===== config.mk =====
export PLATFORM = asap7
export DESIGN_NAME = kbd_ps2_port
export DESIGN_NICKNAME = d
export VERILOG_FILES = /design/src/rtl/kbd_ps2_port.sv
export SDC_FILE = /design/constraint.sdc
export NUM_CORES = 1
export LEC_CHECK = 0
export ABC_AREA = 1
export BUFFER_PORTS_ARGS = -buffer_cell BUFx2_ASAP7_75t_R
export CORE_MARGIN = 0.5
export CORE_UTILIZATION = 45
export CORNER = BC
export DETAILED_ROUTE_END_ITERATION = 6
export PLACE_DENSITY = 0.75
export SLEW_MARGIN = 20
export SYNTH_ARGS = -nofsm -noshare
export SYNTH_HDL_FRONTEND = slang
export SYNTH_SLANG_ARGS = --single-unit
export TNS_END_PERCENT = 30

===== constraint.sdc =====
# times in ps, capacitances in fF
create_clock -name clk -period 260 [get_ports clk]
set_input_delay 39 -clock clk [delete_from_list [all_inputs] [get_ports clk]]
set_output_delay 39 -clock clk [all_outputs]
set_load 2 [all_outputs]

===== src/rtl/kbd_ps2_port.sv =====
// PS/2 keyboard port: synchronises the PS/2 lines, deframes and checks 11-bit frames, and queues good scancodes in a FIFO that the CPU reads.
// Latency: a PS/2 falling edge acts 3 clk edges after the pin changes; CPU read data is combinational and pops take effect at the next edge.
// Backpressure: none toward the keyboard; a scancode arriving at a full FIFO is dropped and sets a sticky overflow flag.
module kbd_ps2_port #(
    parameter int FIFO_DEPTH     = 8,
    parameter int TIMEOUT_CYCLES = 50000
) (
    input  logic        clk,
    input  logic        rst_n,
    input  logic        sel,
    input  logic        rd_en,
    input  logic        we,
    input  logic [31:0] addr,
    input  logic [31:0] din,
    input  logic        ps2_clk,
    input  logic        ps2_data,
    output logic [31:0] dout,
    output logic        irq
);

    localparam int AW = $clog2(FIFO_DEPTH);
    localparam int CW = AW + 1;
    localparam int TW = $clog2(TIMEOUT_CYCLES + 1);
    localparam logic [TW-1:0] TO_LAST = TW'(TIMEOUT_CYCLES - 1);
    localparam logic [CW-1:0] CNT_FULL = CW'(FIFO_DEPTH);

    typedef enum logic [1:0] {
        ST_IDLE,
        ST_DATA,
        ST_PARITY,
        ST_STOP
    } state_t;

    // Synchroniser and edge-detect registers; idle PS/2 lines are high.
    logic clk_s1, clk_s2, clk_prev;
    logic dat_s1, dat_s2;
    logic fall;

    // Frame receiver state.
    state_t        state;
    logic [2:0]    bitcnt;
    logic [7:0]    shreg;
    logic          parity_bit;
    logic [TW-1:0] to_cnt;
    logic          frame_push;

    // Scancode FIFO state.
    logic [7:0]    mem [FIFO_DEPTH];
    logic [AW-1:0] wptr, rptr;
    logic [CW-1:0] count, count_next;
    logic          overflow;
    logic          empty, full;
    logic          flush, pop_req, do_pop, do_push, ovf_set;
    logic [7:0]    head;
    logic [7:0]    cnt8;
    logic          unused_bits;

    assign unused_bits = ^{addr[31:3], addr[1:0], din[31:1]};

    // Two-stage synchronisers plus a delayed clock copy for falling-edge detect.
    always_ff @(posedge clk or negedge rst_n) begin
        if (!rst_n) begin
            clk_s1   <= 1'b1;
            clk_s2   <= 1'b1;
            clk_prev <= 1'b1;
            dat_s1   <= 1'b1;
            dat_s2   <= 1'b1;
        end else begin
            clk_s1   <= ps2_clk;
            clk_s2   <= clk_s1;
            clk_prev <= clk_s2;
            dat_s1   <= ps2_data;
            dat_s2   <= dat_s1;
        end
    end

    assign fall = clk_prev & ~clk_s2;

    // A completed frame is good when the stop bit is 1 and data+parity has odd weight.
    assign frame_push = (state == ST_STOP) && fall && dat_s2 && (^{shreg, parity_bit});

    // Frame FSM: start, 8 data bits LSB first, parity, stop; abandons a stalled frame.
    always_ff @(posedge clk or negedge rst_n) begin
        if (!rst_n) begin
            state      <= ST_IDLE;
            bitcnt     <= 3'd0;
            shreg      <= 8'd0;
            parity_bit <= 1'b0;
            to_cnt     <= '0;
        end else begin
            if (state == ST_IDLE || fall) begin
                to_cnt <= '0;
            end else begin
                to_cnt <= to_cnt + 1'b1;
            end

            if (state != ST_IDLE && !fall && to_cnt == TO_LAST) begin
                state <= ST_IDLE;
            end else if (fall) begin
                case (state)
                    ST_IDLE: begin
                        // A falling edge with data high is not a start bit.
                        if (!dat_s2) begin
                            state  <= ST_DATA;
                            bitcnt <= 3'd0;
                        end
                    end
                    ST_DATA: begin
                        shreg  <= {dat_s2, shreg[7:1]};
                        bitcnt <= bitcnt + 3'd1;
                        if (bitcnt == 3'd7) begin
                            state <= ST_PARITY;
                        end
                    end
                    ST_PARITY: begin
                        parity_bit <= dat_s2;
                        state      <= ST_STOP;
                    end
                    ST_STOP: begin
                        state <= ST_IDLE;
                    end
                    default: begin
                        state <= ST_IDLE;
                    end
                endcase
            end
        end
    end

    assign empty   = (count == '0);
    assign full    = (count == CNT_FULL);
    assign flush   = sel & we & addr[2] & din[0];
    assign pop_req = sel & rd_en & ~addr[2];

    // Flush wins over everything; a pop on a full FIFO makes room for a same-cycle push.
    assign do_pop  = pop_req & ~empty & ~flush;
    assign do_push = frame_push & ~flush & (~full | do_pop);
    assign ovf_set = frame_push & ~flush & full & ~do_pop;

    // Next occupancy, shared by the count register and the interrupt flag.
    always_comb begin
        count_next = count;
        if (flush) begin
            count_next = '0;
        end else if (do_push && !do_pop) begin
            count_next = count + 1'b1;
        end else if (do_pop && !do_push) begin
            count_next = count - 1'b1;
        end
    end

    // Scancode storage; contents are only visible while count says they are valid.
    always_ff @(posedge clk) begin
        if (do_push) begin
            mem[wptr] <= shreg;
        end
    end

    // Pointers, occupancy, sticky overflow and the interrupt line.
    always_ff @(posedge clk or negedge rst_n) begin
        if (!rst_n) begin
            wptr     <= '0;
            rptr     <= '0;
            count    <= '0;
            overflow <= 1'b0;
            irq      <= 1'b0;
        end else begin
            count <= count_next;
            irq   <= (count_next != '0);
            if (flush) begin
                wptr     <= '0;
                rptr     <= '0;
                overflow <= 1'b0;
            end else begin
                if (do_push) begin
                    wptr <= wptr + 1'b1;
                end
                if (do_pop) begin
                    rptr <= rptr + 1'b1;
                end
                if (ovf_set) begin
                    overflow <= 1'b1;
                end
            end
        end
    end

    assign head = mem[rptr];
    assign cnt8 = 8'(count);

    // CPU read mux: DATA shows valid+head, STATUS shows overflow and count; zero when unselected.
    always_comb begin
        dout = 32'd0;
        if (sel) begin
            if (!addr[2]) begin
                if (!empty) begin
                    dout = {23'd0, 1'b1, head};
                end
            end else begin
                dout = {overflow, 23'd0, cnt8};
            end
        end
    end

endmodule


Yosys cells after proc, flatten, opt, wreduce, memory -nomap -nowiden
Memories as Yosys holds them, arrays and structs flattened.
Index checks and enable logic that the tools add are counted.

operators by class
  add/subtract/negate cells = 6
  equality and inequality tests = 9
  muxes and demuxes = 22
  bitwise logic cells = 20
  reduce and logical (&&, ||, !) cells = 25

operators by type and width
  operator                                       count
  two-way mux 32 bit                             2
  adder 16 x 1 -> 16 bit, second input constant  1
  == test 16 bit, second input constant          1
  two-way mux 16 bit                             1
  two-way mux 3 bit                              5
  bitwise AND 1 bit                              12
  two-way mux 4 bit                              3
  nonzero test 2 bit                             6
  adder 3 x 1 -> 3 bit, second input constant    3
  two-way mux 9 bit                              1
  AND reduction 3 bit                            3
  XOR reduction 9 bit                            1
  two-way mux 2 bit                              4
  one-hot mux 2 bit (4 select lines)             1
  logical AND 1 bit                              7
  NOT 1 bit                                      7
  one-hot mux 3 bit (2 select lines)             1
  adder 4 x 1 -> 4 bit, second input constant    1
  == test 2 bit, second input constant           2
  == test 4 bit, second input constant           1
  logical NOT 4 bit                              1
  two-way mux 1 bit                              4
  AND reduction 4 bit                            1
  nonzero test 4 bit                             1
  other kinds (10)                               12

word-level totals
  register bits = 47
  memory bits (writable) = 64
  input port bits = 71
  output and inout port bits = 33
  logic and storage cells = 98
  memories kept = 1

memories
  name  depth  width  rd ports  clocked after memory_dff  wr ports  RTL line  text
  mem   8      8      1         0                         1         48        logic [7:0] mem [FIFO_DEPTH];

Logic depth before layout (Yosys ltp)
Gate-level depths: netlist of the first run.

  depth after elaboration = 13
  gate-level depth with buffers = 14
  depth with buffers taken out = 12

Worst setup path before layout of the first run
OpenSTA, ideal clock, no wires.

  kind = flip-flop to flip-flop
  start point = reg shreg[0]
  end point = mem mem[3][6]
  setup time = 14.7 ps
  arrival time = 281.5 ps
  data required time = 245.3 ps
  setup slack = -36.2 ps
  cell stages (with the launch flop) = 14
  buffers on the path = 2
  clock period less this slack = 296.2 ps
  cells stage by stage = DFFASRHQNx1 -> BUFx4f -> XOR2x1 -> XOR2x2 -> XOR2x1 -> NOR2x1 -> OAI21x1 -> NOR2x2 -> NAND2x2 -> NOR2x2 -> NAND2x2 -> BUFx4f -> NAND2x1 -> OAI21x1

between the ends
  word-level cells in the longest chain between the ends = 6

ends and longest elaborated chain
  element                                  RTL line  text
  start, declared                          42        logic [7:0] shreg;
  start signal, assigned                   109       shreg <= {dat_s2, shreg[7:1]};
  XOR reduction 9 bit                      80        assign frame_push = (state == ST_STOP) && fall && dat_s2 && (^{shreg, parity_bit});
  logical AND 1 bit                        80
  bitwise AND 1 bit (2 in a row)           137       assign do_push = frame_push & ~flush & (~full | do_pop);
  two-way mux 1 bit                        154       if (do_push) begin
  two-way mux 1 bit (implied by the code)  155       mem[wptr] <= shreg;
  end, declared                            48

No other way between the ends.

Worst setup path after layout of the first run
  start point = reg rptr[1]
  end point = out dout[7]

between the ends
  word-level cells in the longest chain between the ends = 4

ends and longest elaborated chain
  element                  RTL line  text
  start, declared          49        logic [AW-1:0] wptr, rptr;
  start signal, assigned   179       rptr <= rptr + 1'b1;
  memory read (8 x 8 bit)  -
  two-way mux 9 bit        196       if (!empty) begin
  two-way mux 32 bit       195       if (!addr[2]) begin
  two-way mux 32 bit       194       if (sel) begin
  end, declared            17        output logic [31:0] dout,

No other way between the ends.

==> impl_metrics.csv, run 1 <==
group,metric,value,unit
outcome,status,"finished, violations left",
outcome,violations,"setup timing",
final_layout,num-fill-cells,876,
timing,hold_viol_final,0,
timing,tightest_slew,132,ps
critical_path,r2r_end,"mem[3][2]",
routing,routed_wl,1.60,mm
routing,drt-wirelength-per-cell,1.85,um
clock_tree,insertion_delay,52,ps
routing,route.m4.wl,167,um
critical_path,worst_path_dominant_cell_family,"compound AO/OA/AOI/OAI gates",
clock_tree,cts_tree,"done",
synth,synth_top_area_cell,"DFFHQNx1",
power,switchingPower,0.00101,W
routing,m2Wirelength,589,um
floorplan,coreArea,184,um^2
final_layout,multi_input_area,40.2,um^2
power,max-vdd-ir-drop,7.82,mV
timing,slew_headroom,58.7,%
critical_path,max_stage_delay,50,ps
clock_tree,clk_path_buf_depth,2,
critical_path,end_kind,"primary output",
floorplan,dieArea,216,um^2
routing,drt-initial-drc-count,89,
timing,period_share,105,%
critical_path,crit_chain,"BUFx3 -> NOR2x2 -> INVx2 -> OA21x2 -> OA21x2 -> NAND2x1 -> OA211x2 -> BUFx3",
synth,yosysWarningCount,1,
critical_path,rrSetupSlack,-5,ps
final_layout,register_area,36.5,um^2
floorplan,chipWidth,14.7,um
routing,drc,0,
floorplan,die_h,14.7,um
critical_path,critPathArrivalTime,234,ps
critical_path,slowest_stage,"DFFASRHQNx1",
final_layout,syn2layout_area_growth,15.8,%
placement,dp.cells,813,
worst_hold_path,hold_class,"input port to asynchronous set/reset pin",
synth,avgSynthCellArea,0.132,um^2
power,p_int,0.00151,W
final_layout,layout_commonest_cell,"NAND2x1",
grt,grt-ovfl-total,0,
final_layout,antenna_cells,0,
critical_path,crit_type,"flop to primary output",
timing,fmax,3670,MHz
timing,clock_skew,4.45,ps
critical_path,worstPathRequired,221,ps
routing,wl_m3,809,um
timing,min_period,273,ps
grt,grt_pass1_vias,5379,
synth,synthTopCellsByArea,"DFFHQNx1, DFFASRHQNx1, NAND2x1, OAI21x1, AO21x1",
timing,fin_ws,-12.6,ps
synth,ys_types,35,
routing,vias_per_cell,6.66,
grt,grt_pass1_wl,2.56,mm
clock_tree,clk_pin_slew,25,ps
power,p_seq_share,33.3,%
power,swShare,40.1,%
final_layout,drive_gt1_share,27.6,%
routing,vias,5773,
final_layout,design_area,97.9,um^2
routing,detail-route-antenna-nets,0,
routing,drtPass1Iterations,3,
power,p_clk_share,14.0,%
synth,synth_top_area_share,22.1,%
critical_path,crit_path_max_fanout,5,
placement,dp_hpwl,1.11,mm
synth,ys_ff_latch,111,
timing,rsz0062_at_grt,"true",
grt,grt_usage,9.37,%
power,power.density,25700,mW/mm^2
critical_path,rr_startpoint,"shreg[2]",
floorplan,num_rows,50,
critical_path,cp-startpoint,"rptr[1]",
placement,place_congestion,0.570,
floorplan,ioPinCount,104,
clock_tree,htreeDepth,3,
timing,setup_tns,-134,ps
critical_path,crit_buf_inv,3,
clock_tree,cts_root_buf,"BUFx4",
final_layout,finalNetCount,833,
final_layout,fin_cells,867,
run,maxCapViolCount,0,
clock_tree,cts_num_sinks,111,
timing,fin_hold_ws,2.76,ps
placement,portBuffers,19,
final_layout,final_cell_mix,"NAND2x1, INVx1, DFFHQNx1",
critical_path,r2r.worst_path.cells,12,
grt,grt_max_degree,35,
power,p_comb_share,52.7,%
power,p_leak,60.2,nW
timing,slew_violations,0,
synth,syn_area,84.6,um^2
timing,setup_viol,40,
floorplan,initial_core_util,45.8,%
synth,synthCells,642,
placement,dpl_cell_area,91.3,um^2
clock_tree,numCtsBuffers,9,
critical_path,startpoint_type,"flop",
synth,yosysSeqAreaShare,43.1,%
layout make-up:
class / count / share of cell area, %
repair buffers: 96 / 9.99
multi-input cells: 390 / 41.0
tie cells: 69 / 3.08
clock inverters: 5 / 0.521
flip-flops and latches: 111 / 37.2
well taps: 100 / 2.98
inverters: 85 / 3.96
clock buffers: 11 / 1.19
stage by stage:
stage	total power (W)	util (%)	setup WS (ps)
3_5_place_dp	0.00201	49.5	-9.39
6_report	0.00251	53.1	-12.6
2_1_floorplan	0.00185	-	-33.5
4_1_cts	0.00248	52.2	-10.9
5_1_grt	0.00259	53.1	-19.6
3_3_place_gp	0.00199	49.5	-5.06
worst reg2reg max path, stage delays in order (launching register included):
cell	delay [ps]
DFFASRHQNx1	50
XOR2x1	25
XOR2x2	33
XOR2x1	18
NOR2x1	10
OAI21x1	17
NOR2x2	15
NAND2x2	18
NOR2x2	15
NAND2x2	15
BUFx6f	19
NAND2x1	13
OAI21x1	7
worst max path at each step:
stage	end	slack [ps]	cells after the start
floorplan	mem[0][7]	-33	12
CTS	dout[4]	-11	7
finish	dout[7]	-13	8
global placement	mem[0][4]	-5	10
detailed placement	mem[0][5]	-9	10
global route	dout[5]	-20	7
cells by family (layout without fill, tap and decap cells):
| group | count (synthesis) | in the layout | synth area share (%) |
|---|---|---|---|
| AND/OR/NAND/NOR | 194 | 194 | 21.6 |
| AO/OA/AOI/OAI | 184 | 184 | 23.1 |
| buffers and inverters | 139 | 197 | 9.71 |
| flip-flops | 111 | 111 | 43.1 |
| XOR/XNOR | 12 | 12 | 2.36 |
| other | 2 | 69 | 0.103 |
what timing repair did:
| action | in CTS | in global routing |
|---|---|---|
| hold buffers | 4 | 0 |
| endpoints found under the setup margin | 41 | 69 |
| setup buffers | 20 | 10 |
| cloned | 1 | 3 |
| endpoints found under the hold margin | 2 | 0 |
| gates resized for setup | 26 | 13 |
| pin swaps | 10 | 14 |
registers in the layout, summed over array words and instances (netlist names), 2 cells and up:
| signal | flops |
|---|---|
| bitcnt | 3 |
| count | 4 |
| mem | 64 |
| rptr | 3 |
| shreg | 8 |
| state | 2 |
| to_cnt | 16 |
| wptr | 3 |
per-layer routing:
layer	share of wire (%)	up-vias	global-route usage, %
M7	0	-	0
M6	0	0	0
M5	2.3	0	2.67
M4	10	38	1.84
M3	50	333	19.3
M2	37	3189	21.9
M1	-	2213	-
power by group through the flow:
stage,Clock (W),Sequential [W],Combinational [W]
after floorplan,0,0.000839,0.00101
after global placement,0,0.000855,0.00114
after detailed placement,0,0.000857,0.00116
after CTS,0.000352,0.000837,0.00129
after global routing,0.000369,0.000845,0.00138
final,0.000351,0.000838,0.00132
synth_stat cells:
cell type    count
AND2x2          16
AND3x1          18
AND5x1           3
AO21x1          58
AO221x1          9
AO32x1           5
AOI211x1         2
AOI21x1         11
AOI22x1          2
BUFx2           36
BUFx3           10
BUFx4f           7
BUFx6f           1
DFFASRHQNx1     47
DFFHQNx1        64
INVx1           83
INVx2            2
NAND2x1         82
NAND2x2          7
NAND3x1          7
NOR2x1          53
NOR2x2           2
NOR3x1           2
OA211x2          6
OA21x2          46
OAI21x1         45
OR2x2            1
OR3x1            2
OR4x1            1
TIEHIx1          1
TIELOx1          1
XNOR2x1          1
XNOR2x2          2
XOR2x1           4
XOR2x2           5
(Power assumes the default switching activity.)
==> inputs of run 2 (changes only) <==
--- a/config.mk
+++ b/config.mk
@@ -7,6 +7,7 @@
 export LEC_CHECK = 0
 export ABC_AREA = 1
 export BUFFER_PORTS_ARGS = -buffer_cell BUFx2_ASAP7_75t_R
+export CORE_ASPECT_RATIO = 1.1
 export CORE_MARGIN = 0.5
 export CORE_UTILIZATION = 45
 export CORNER = BC
==> constraint.sdc (replaced) <==
# times in ps, capacitances in fF
create_clock -name clk -period 260 [get_ports clk]
set_input_delay 39 -clock clk [delete_from_list [all_inputs] [get_ports clk]]
set_output_delay 39 -clock clk [all_outputs]
set_load 0.5 [all_outputs]
==> impl_metrics.csv, run 2 (synthesis results as in run 1) <==
group,metric,value,unit
grt,grt-ovfl-total,0,
critical_path,crit_path_max_fanout,6,
final_layout,drive_gt1_share,27.1,%
run,maxCapViolCount,0,
outcome,status,"finished, violations left",
floorplan,initial_core_util,45.4,%
timing,slew_headroom,64.1,%
grt,grt_pass1_wl,2.51,mm
routing,drt-wirelength-per-cell,1.81,um
routing,detail-route-antenna-nets,0,
clock_tree,insertion_delay,52,ps
final_layout,regMostFlops,"mem",
final_layout,fin_cells,870,
routing,wl_m3,831,um
timing,setup_tns,-203,ps
timing,fmax,3640,MHz
final_layout,top_regs,"mem: 64 flops, to_cnt: 16 flops, shreg: 8 flops",
routing,vias_per_cell,6.63,
routing,drt-initial-drc-count,143,
power,p_comb_share,49.8,%
clock_tree,numCtsBuffers,9,
grt,grt_usage,9.20,%
clock_tree,cts_root_buf,"BUFx4",
floorplan,chipWidth,14.1,um
final_layout,syn2layout_area_growth,16.5,%
power,total_power,0.00260,W
power,switchingPower,0.000995,W
power,p_leak,59.6,nW
placement,place_congestion,0.575,
clock_tree,clk_pin_slew,26,ps
routing,routed_wl,1.58,mm
critical_path,startpoint_type,"flop",
final_layout,num-fill-cells,909,
placement,dp_hpwl,1.14,mm
placement,dp.cells,828,
floorplan,dieArea,216,um^2
critical_path,end_kind,"primary output",
floorplan,num_rows,53,
power,power.density,26400,mW/mm^2
worst_hold_path,hold_class,"input port to asynchronous set/reset pin",
floorplan,ioPinCount,104,
floorplan,coreArea,186,um^2
clock_tree,clk_path_buf_depth,2,
outcome,violations,"setup timing",
final_layout,final_cell_mix,"NAND2x1, INVx1, DFFHQNx1",
timing,fin_ws,-14.6,ps
placement,dpl_cell_area,92.4,um^2
critical_path,crit_type,"flop to primary output",
clock_tree,htreeDepth,3,
timing,hold_viol_final,0,
final_layout,antenna_cells,0,
timing,clock_skew,4.91,ps
final_layout,largest_reg_flops,64,
power,p_seq_share,32.2,%
critical_path,worstPathRequired,221,ps
final_layout,layout_commonest_cell,"NAND2x1",
power,swShare,38.3,%
final_layout,finalNetCount,830,
timing,tightest_slew,115,ps
timing,slew_violations,0,
critical_path,critPathArrivalTime,236,ps
power,p_clk_share,18.0,%
clock_tree,cts_tree,"done",
routing,drc,0,
timing,rsz0062_at_grt,"true",
timing,min_period,275,ps
routing,vias,5764,
timing,period_share,106,%
timing,setup_viol,32,
power,max-vdd-ir-drop,6.16,mV
routing,drtPass1Iterations,4,
final_layout,design_area,98.5,um^2
grt,grt_max_degree,32,
grt,grt_pass1_vias,5328,
routing,m2Wirelength,564,um
clock_tree,cts_num_sinks,111,
floorplan,die_h,15.4,um
placement,portBuffers,19,
routing,route.m4.wl,149,um
power,p_int,0.00160,W
run 2: cell types whose count changed in the layout (fill, tap and decap cells not counted), moves of 2 or more:
cell,before,now
NOR2x2,7,5
INVx6,2,0
BUFx6f,25,20
NOR2x1,48,50
BUFx4f,0,3
BUFx24,0,2
run 2: power by group through the flow:
stage / Combinational [W] / Sequential [W] / Clock, W
floorplan: 0.000997 / 0.000839 / 0
global placement: 0.00116 / 0.000854 / 0
detailed placement: 0.00119 / 0.000856 / 0
CTS: 0.00126 / 0.000836 / 0.000467
global route: 0.00135 / 0.000844 / 0.000485
finish: 0.00129 / 0.000837 / 0.000466
run 2: stage by stage:
| stage | setup slack [ps] | hold WS, ps | utilization (%) |
|---|---|---|---|
| detailed placement | -4.66 | 31.9 | 49.6 |
| finish | -14.6 | 4.94 | 52.9 |
| floorplan | -33.5 | 13.2 | - |
| global placement | -2.57 | 31.4 | 49.6 |
| CTS | -12.8 | 4.15 | 52.0 |
| global route | -20.8 | 1.91 | 52.9 |
run 2: worst paths after layout:
kind / from / to / slack [ps] / depth (start not counted)
min in group clk: ps2_data / dat_s1 / 6 / 3
setup / recovery: rptr[1] / dout[4] / -15 / 8
hold reg to reg: clk_s1 / clk_s2 / 28 / 1
setup reg to reg: parity_bit / mem[0][4] / -11 / 11
hold / removal: rst_n / to_cnt[1] / 5 / 1
max in group asynchronous: rst_n / shreg[4] / 190 / 2
run 2: layout make-up:
type                            instances  area (um^2)  share of cell area, %
Timing Repair Buffer                   93         9.13                   9.26
Clock inverter                          4        0.846                  0.858
Tie cell                               69         3.02                   3.06
Tap cell                              106         3.09                   3.14
Clock buffer                           12         2.03                   2.06
Inverter                               85         3.85                   3.91
Multi-Input combinational cell        390         40.1                   40.7
Sequential cell                       111         36.5                   37.0
run 2: critical path, stage by stage, from the launching register on:
cell and delay, ps:
DFFASRHQNx1 52, INVx2 15, BUFx6f 18, AO21x1 16
AO21x1 15, OA211x2 26, NAND2x1 7, OA211x2 20
BUFx3 12
run 2: what timing repair did:
item	4_1_cts	5_1_grt
hold buffers	4	0
hold endpoints to repair	2	0
endpoints found under the setup margin	24	53
setup buffers	9	13
gates resized for setup	15	13
pin swaps	6	13
run 2: metal layers:
layer  global-route usage (%)  share of wire [%]  vias up
M1                          -                  -     2205
M2                       20.6                 36     3177
M3                       19.5                 53      344
M4                       2.02                9.4       38
M5                       2.52                2.0        0
M6                          0                  0        0
M7                          0                  0        -
==> inputs of run 3 (changes only) <==
--- a/config.mk
+++ b/config.mk
@@ -12,6 +12,7 @@
 export CORE_UTILIZATION = 45
 export CORNER = BC
 export DETAILED_ROUTE_END_ITERATION = 6
+export HOLD_SLACK_MARGIN = 15.0
 export PLACE_DENSITY = 0.75
 export SLEW_MARGIN = 20
 export SYNTH_ARGS = -nofsm -noshare
==> impl_metrics.csv, run 3 (synthesis results as in run 1) <==
group,metric,value,unit
timing,min_period,274,ps
grt,grt_max_degree,32,
clock_tree,cts_root_buf,"BUFx4",
critical_path,crit_chain,"INVx2 -> BUFx6f -> AO21x1 -> AO21x1 -> OA211x2 -> NAND2x1 -> OA211x2 -> BUFx3",
routing,drtPass1Iterations,4,
clock_tree,htreeDepth,3,
placement,place_congestion,0.575,
worst_hold_path,hold_class,"input port to asynchronous set/reset pin",
final_layout,final_cell_mix,"NAND2x1, INVx1, DFFHQNx1",
floorplan,coreArea,186,um^2
power,total_power,0.00260,W
timing,setup_viol,33,
grt,grt_pass1_vias,5350,
routing,drt-wirelength-per-cell,1.81,um
critical_path,crit_type,"flop to primary output",
final_layout,layout_commonest_cell,"NAND2x1",
timing,fin_ws,-14.0,ps
floorplan,ioPinCount,104,
power,p_leak,59.7,nW
final_layout,regMostFlops,"mem",
outcome,status,"finished, violations left",
clock_tree,numCtsBuffers,9,
power,max-vdd-ir-drop,6.12,mV
critical_path,max_stage_delay,52,ps
routing,drc,0,
floorplan,num_rows,53,
critical_path,critPathArrivalTime,235,ps
routing,vias,5763,
final_layout,final_core_utilization,53.0,%
routing,wl_m3,835,um
final_layout,largest_reg_flops,64,
final_layout,antenna_cells,0,
clock_tree,cts_num_sinks,111,
timing,fin_hold_ws,17.1,ps
placement,dp_worst_setup_slack,-4.66,ps
timing,tightest_slew,114,ps
routing,m2Wirelength,568,um
critical_path,slowest_stage,"DFFASRHQNx1",
routing,routed_wl,1.58,mm
final_layout,finalNetCount,833,
floorplan,die_h,15.4,um
final_layout,top_regs,"mem: 64 flops, to_cnt: 16 flops, shreg: 8 flops",
power,power.density,26300,mW/mm^2
routing,vias_per_cell,6.60,
final_layout,syn2layout_area_growth,16.8,%
routing,detail-route-antenna-nets,0,
routing,route.m4.wl,145,um
timing,rsz0062_at_grt,"true",
timing,setup_tns,-209,ps
timing,slew_headroom,64.4,%
clock_tree,clk_pin_slew,26,ps
placement,dp_hpwl,1.14,mm
clock_tree,insertion_delay,53,ps
critical_path,end_kind,"primary output",
clock_tree,clk_path_buf_depth,2,
outcome,violations,"setup timing",
floorplan,initial_core_util,45.4,%
critical_path,worstPathRequired,221,ps
timing,clock_skew,4.35,ps
timing,fmax,3650,MHz
grt,grt_usage,9.22,%
run,maxCapViolCount,0,
grt,grt-ovfl-total,0,
timing,slew_violations,0,
floorplan,dieArea,216,um^2
final_layout,num-fill-cells,914,
timing,hold_viol_final,0,
final_layout,drive_gt1_share,27.4,%
critical_path,crit_path_max_fanout,3,
routing,drt-initial-drc-count,119,
critical_path,startpoint_type,"flop",
timing,period_share,105,%
floorplan,chipWidth,14.1,um
grt,grt_pass1_wl,2.52,mm
placement,portBuffers,19,
clock_tree,cts_tree,"done",
[run 3: cell count changes in the layout (fill, tap and decap cells not counted), sizes merged]
cell and change:
BUF +3
[run 3: worst paths after layout]
check                      startpoint        end  slack, ps  depth (start not counted)
setup / recovery              rptr[1]    dout[5]        -14                          8
hold / removal                  rst_n  to_cnt[1]         17                          2
setup reg to reg           parity_bit  mem[0][4]        -10                         11
hold reg to reg                clk_s1     clk_s2         28                          1
max in group asynchronous       rst_n   shreg[4]        177                          3
min in group clk             ps2_data     dat_s1         19                          4
[run 3: layer usage]
layer | GRT usage, % | share of wire, %
M2 | 20.7 | 36
M3 | 19.5 | 53
M4 | 1.95 | 9.2
M5 | 2.52 | 2.0
M6 | 0 | 0
M7 | 0 | 0
[run 3: worst max-delay path, delay by kind of cell (launching register included)]
family,cells,cell delay (ps)
buffers and inverters,3,44
DFF,1,52
and+or+nand+nor,1,8
AOI/OAI and AO/OA,4,78
[run 3: repair_timing]
item / in CTS / in global routing
hold endpoints to repair: 27 / 0
endpoints found under the setup margin: 24 / 53
setup buffers: 9 / 13
hold buffers: 7 / 0
pin swaps: 6 / 13
resized for setup: 15 / 13
[run 3: cell type report]
class	instances	area [um^2]	area share, %
Timing Repair Buffer	96	9.35	9.46
Tap cell	106	3.09	3.13
Tie cell	69	3.02	3.06
Clock inverter	4	0.846	0.856
Multi-Input combinational cell	390	40.1	40.6
Clock buffer	12	2.03	2.05
Inverter	85	3.85	3.90
Sequential cell	111	36.5	36.9
[run 3: metrics by stage]
stage,instance area (um^2),cells
floorplan,87.8,709
global placement,92.4,828
detailed placement,92.4,828
CTS,97.1,860
global route,98.8,873
finish,98.8,873
[run 3: report_power, final]
group	total, W	switching (W)	internal (W)
clock network	0.000465	0.000238	0.000227
logic	0.00130	0.000667	0.000629
registers	0.000837	0.0000908	0.000746
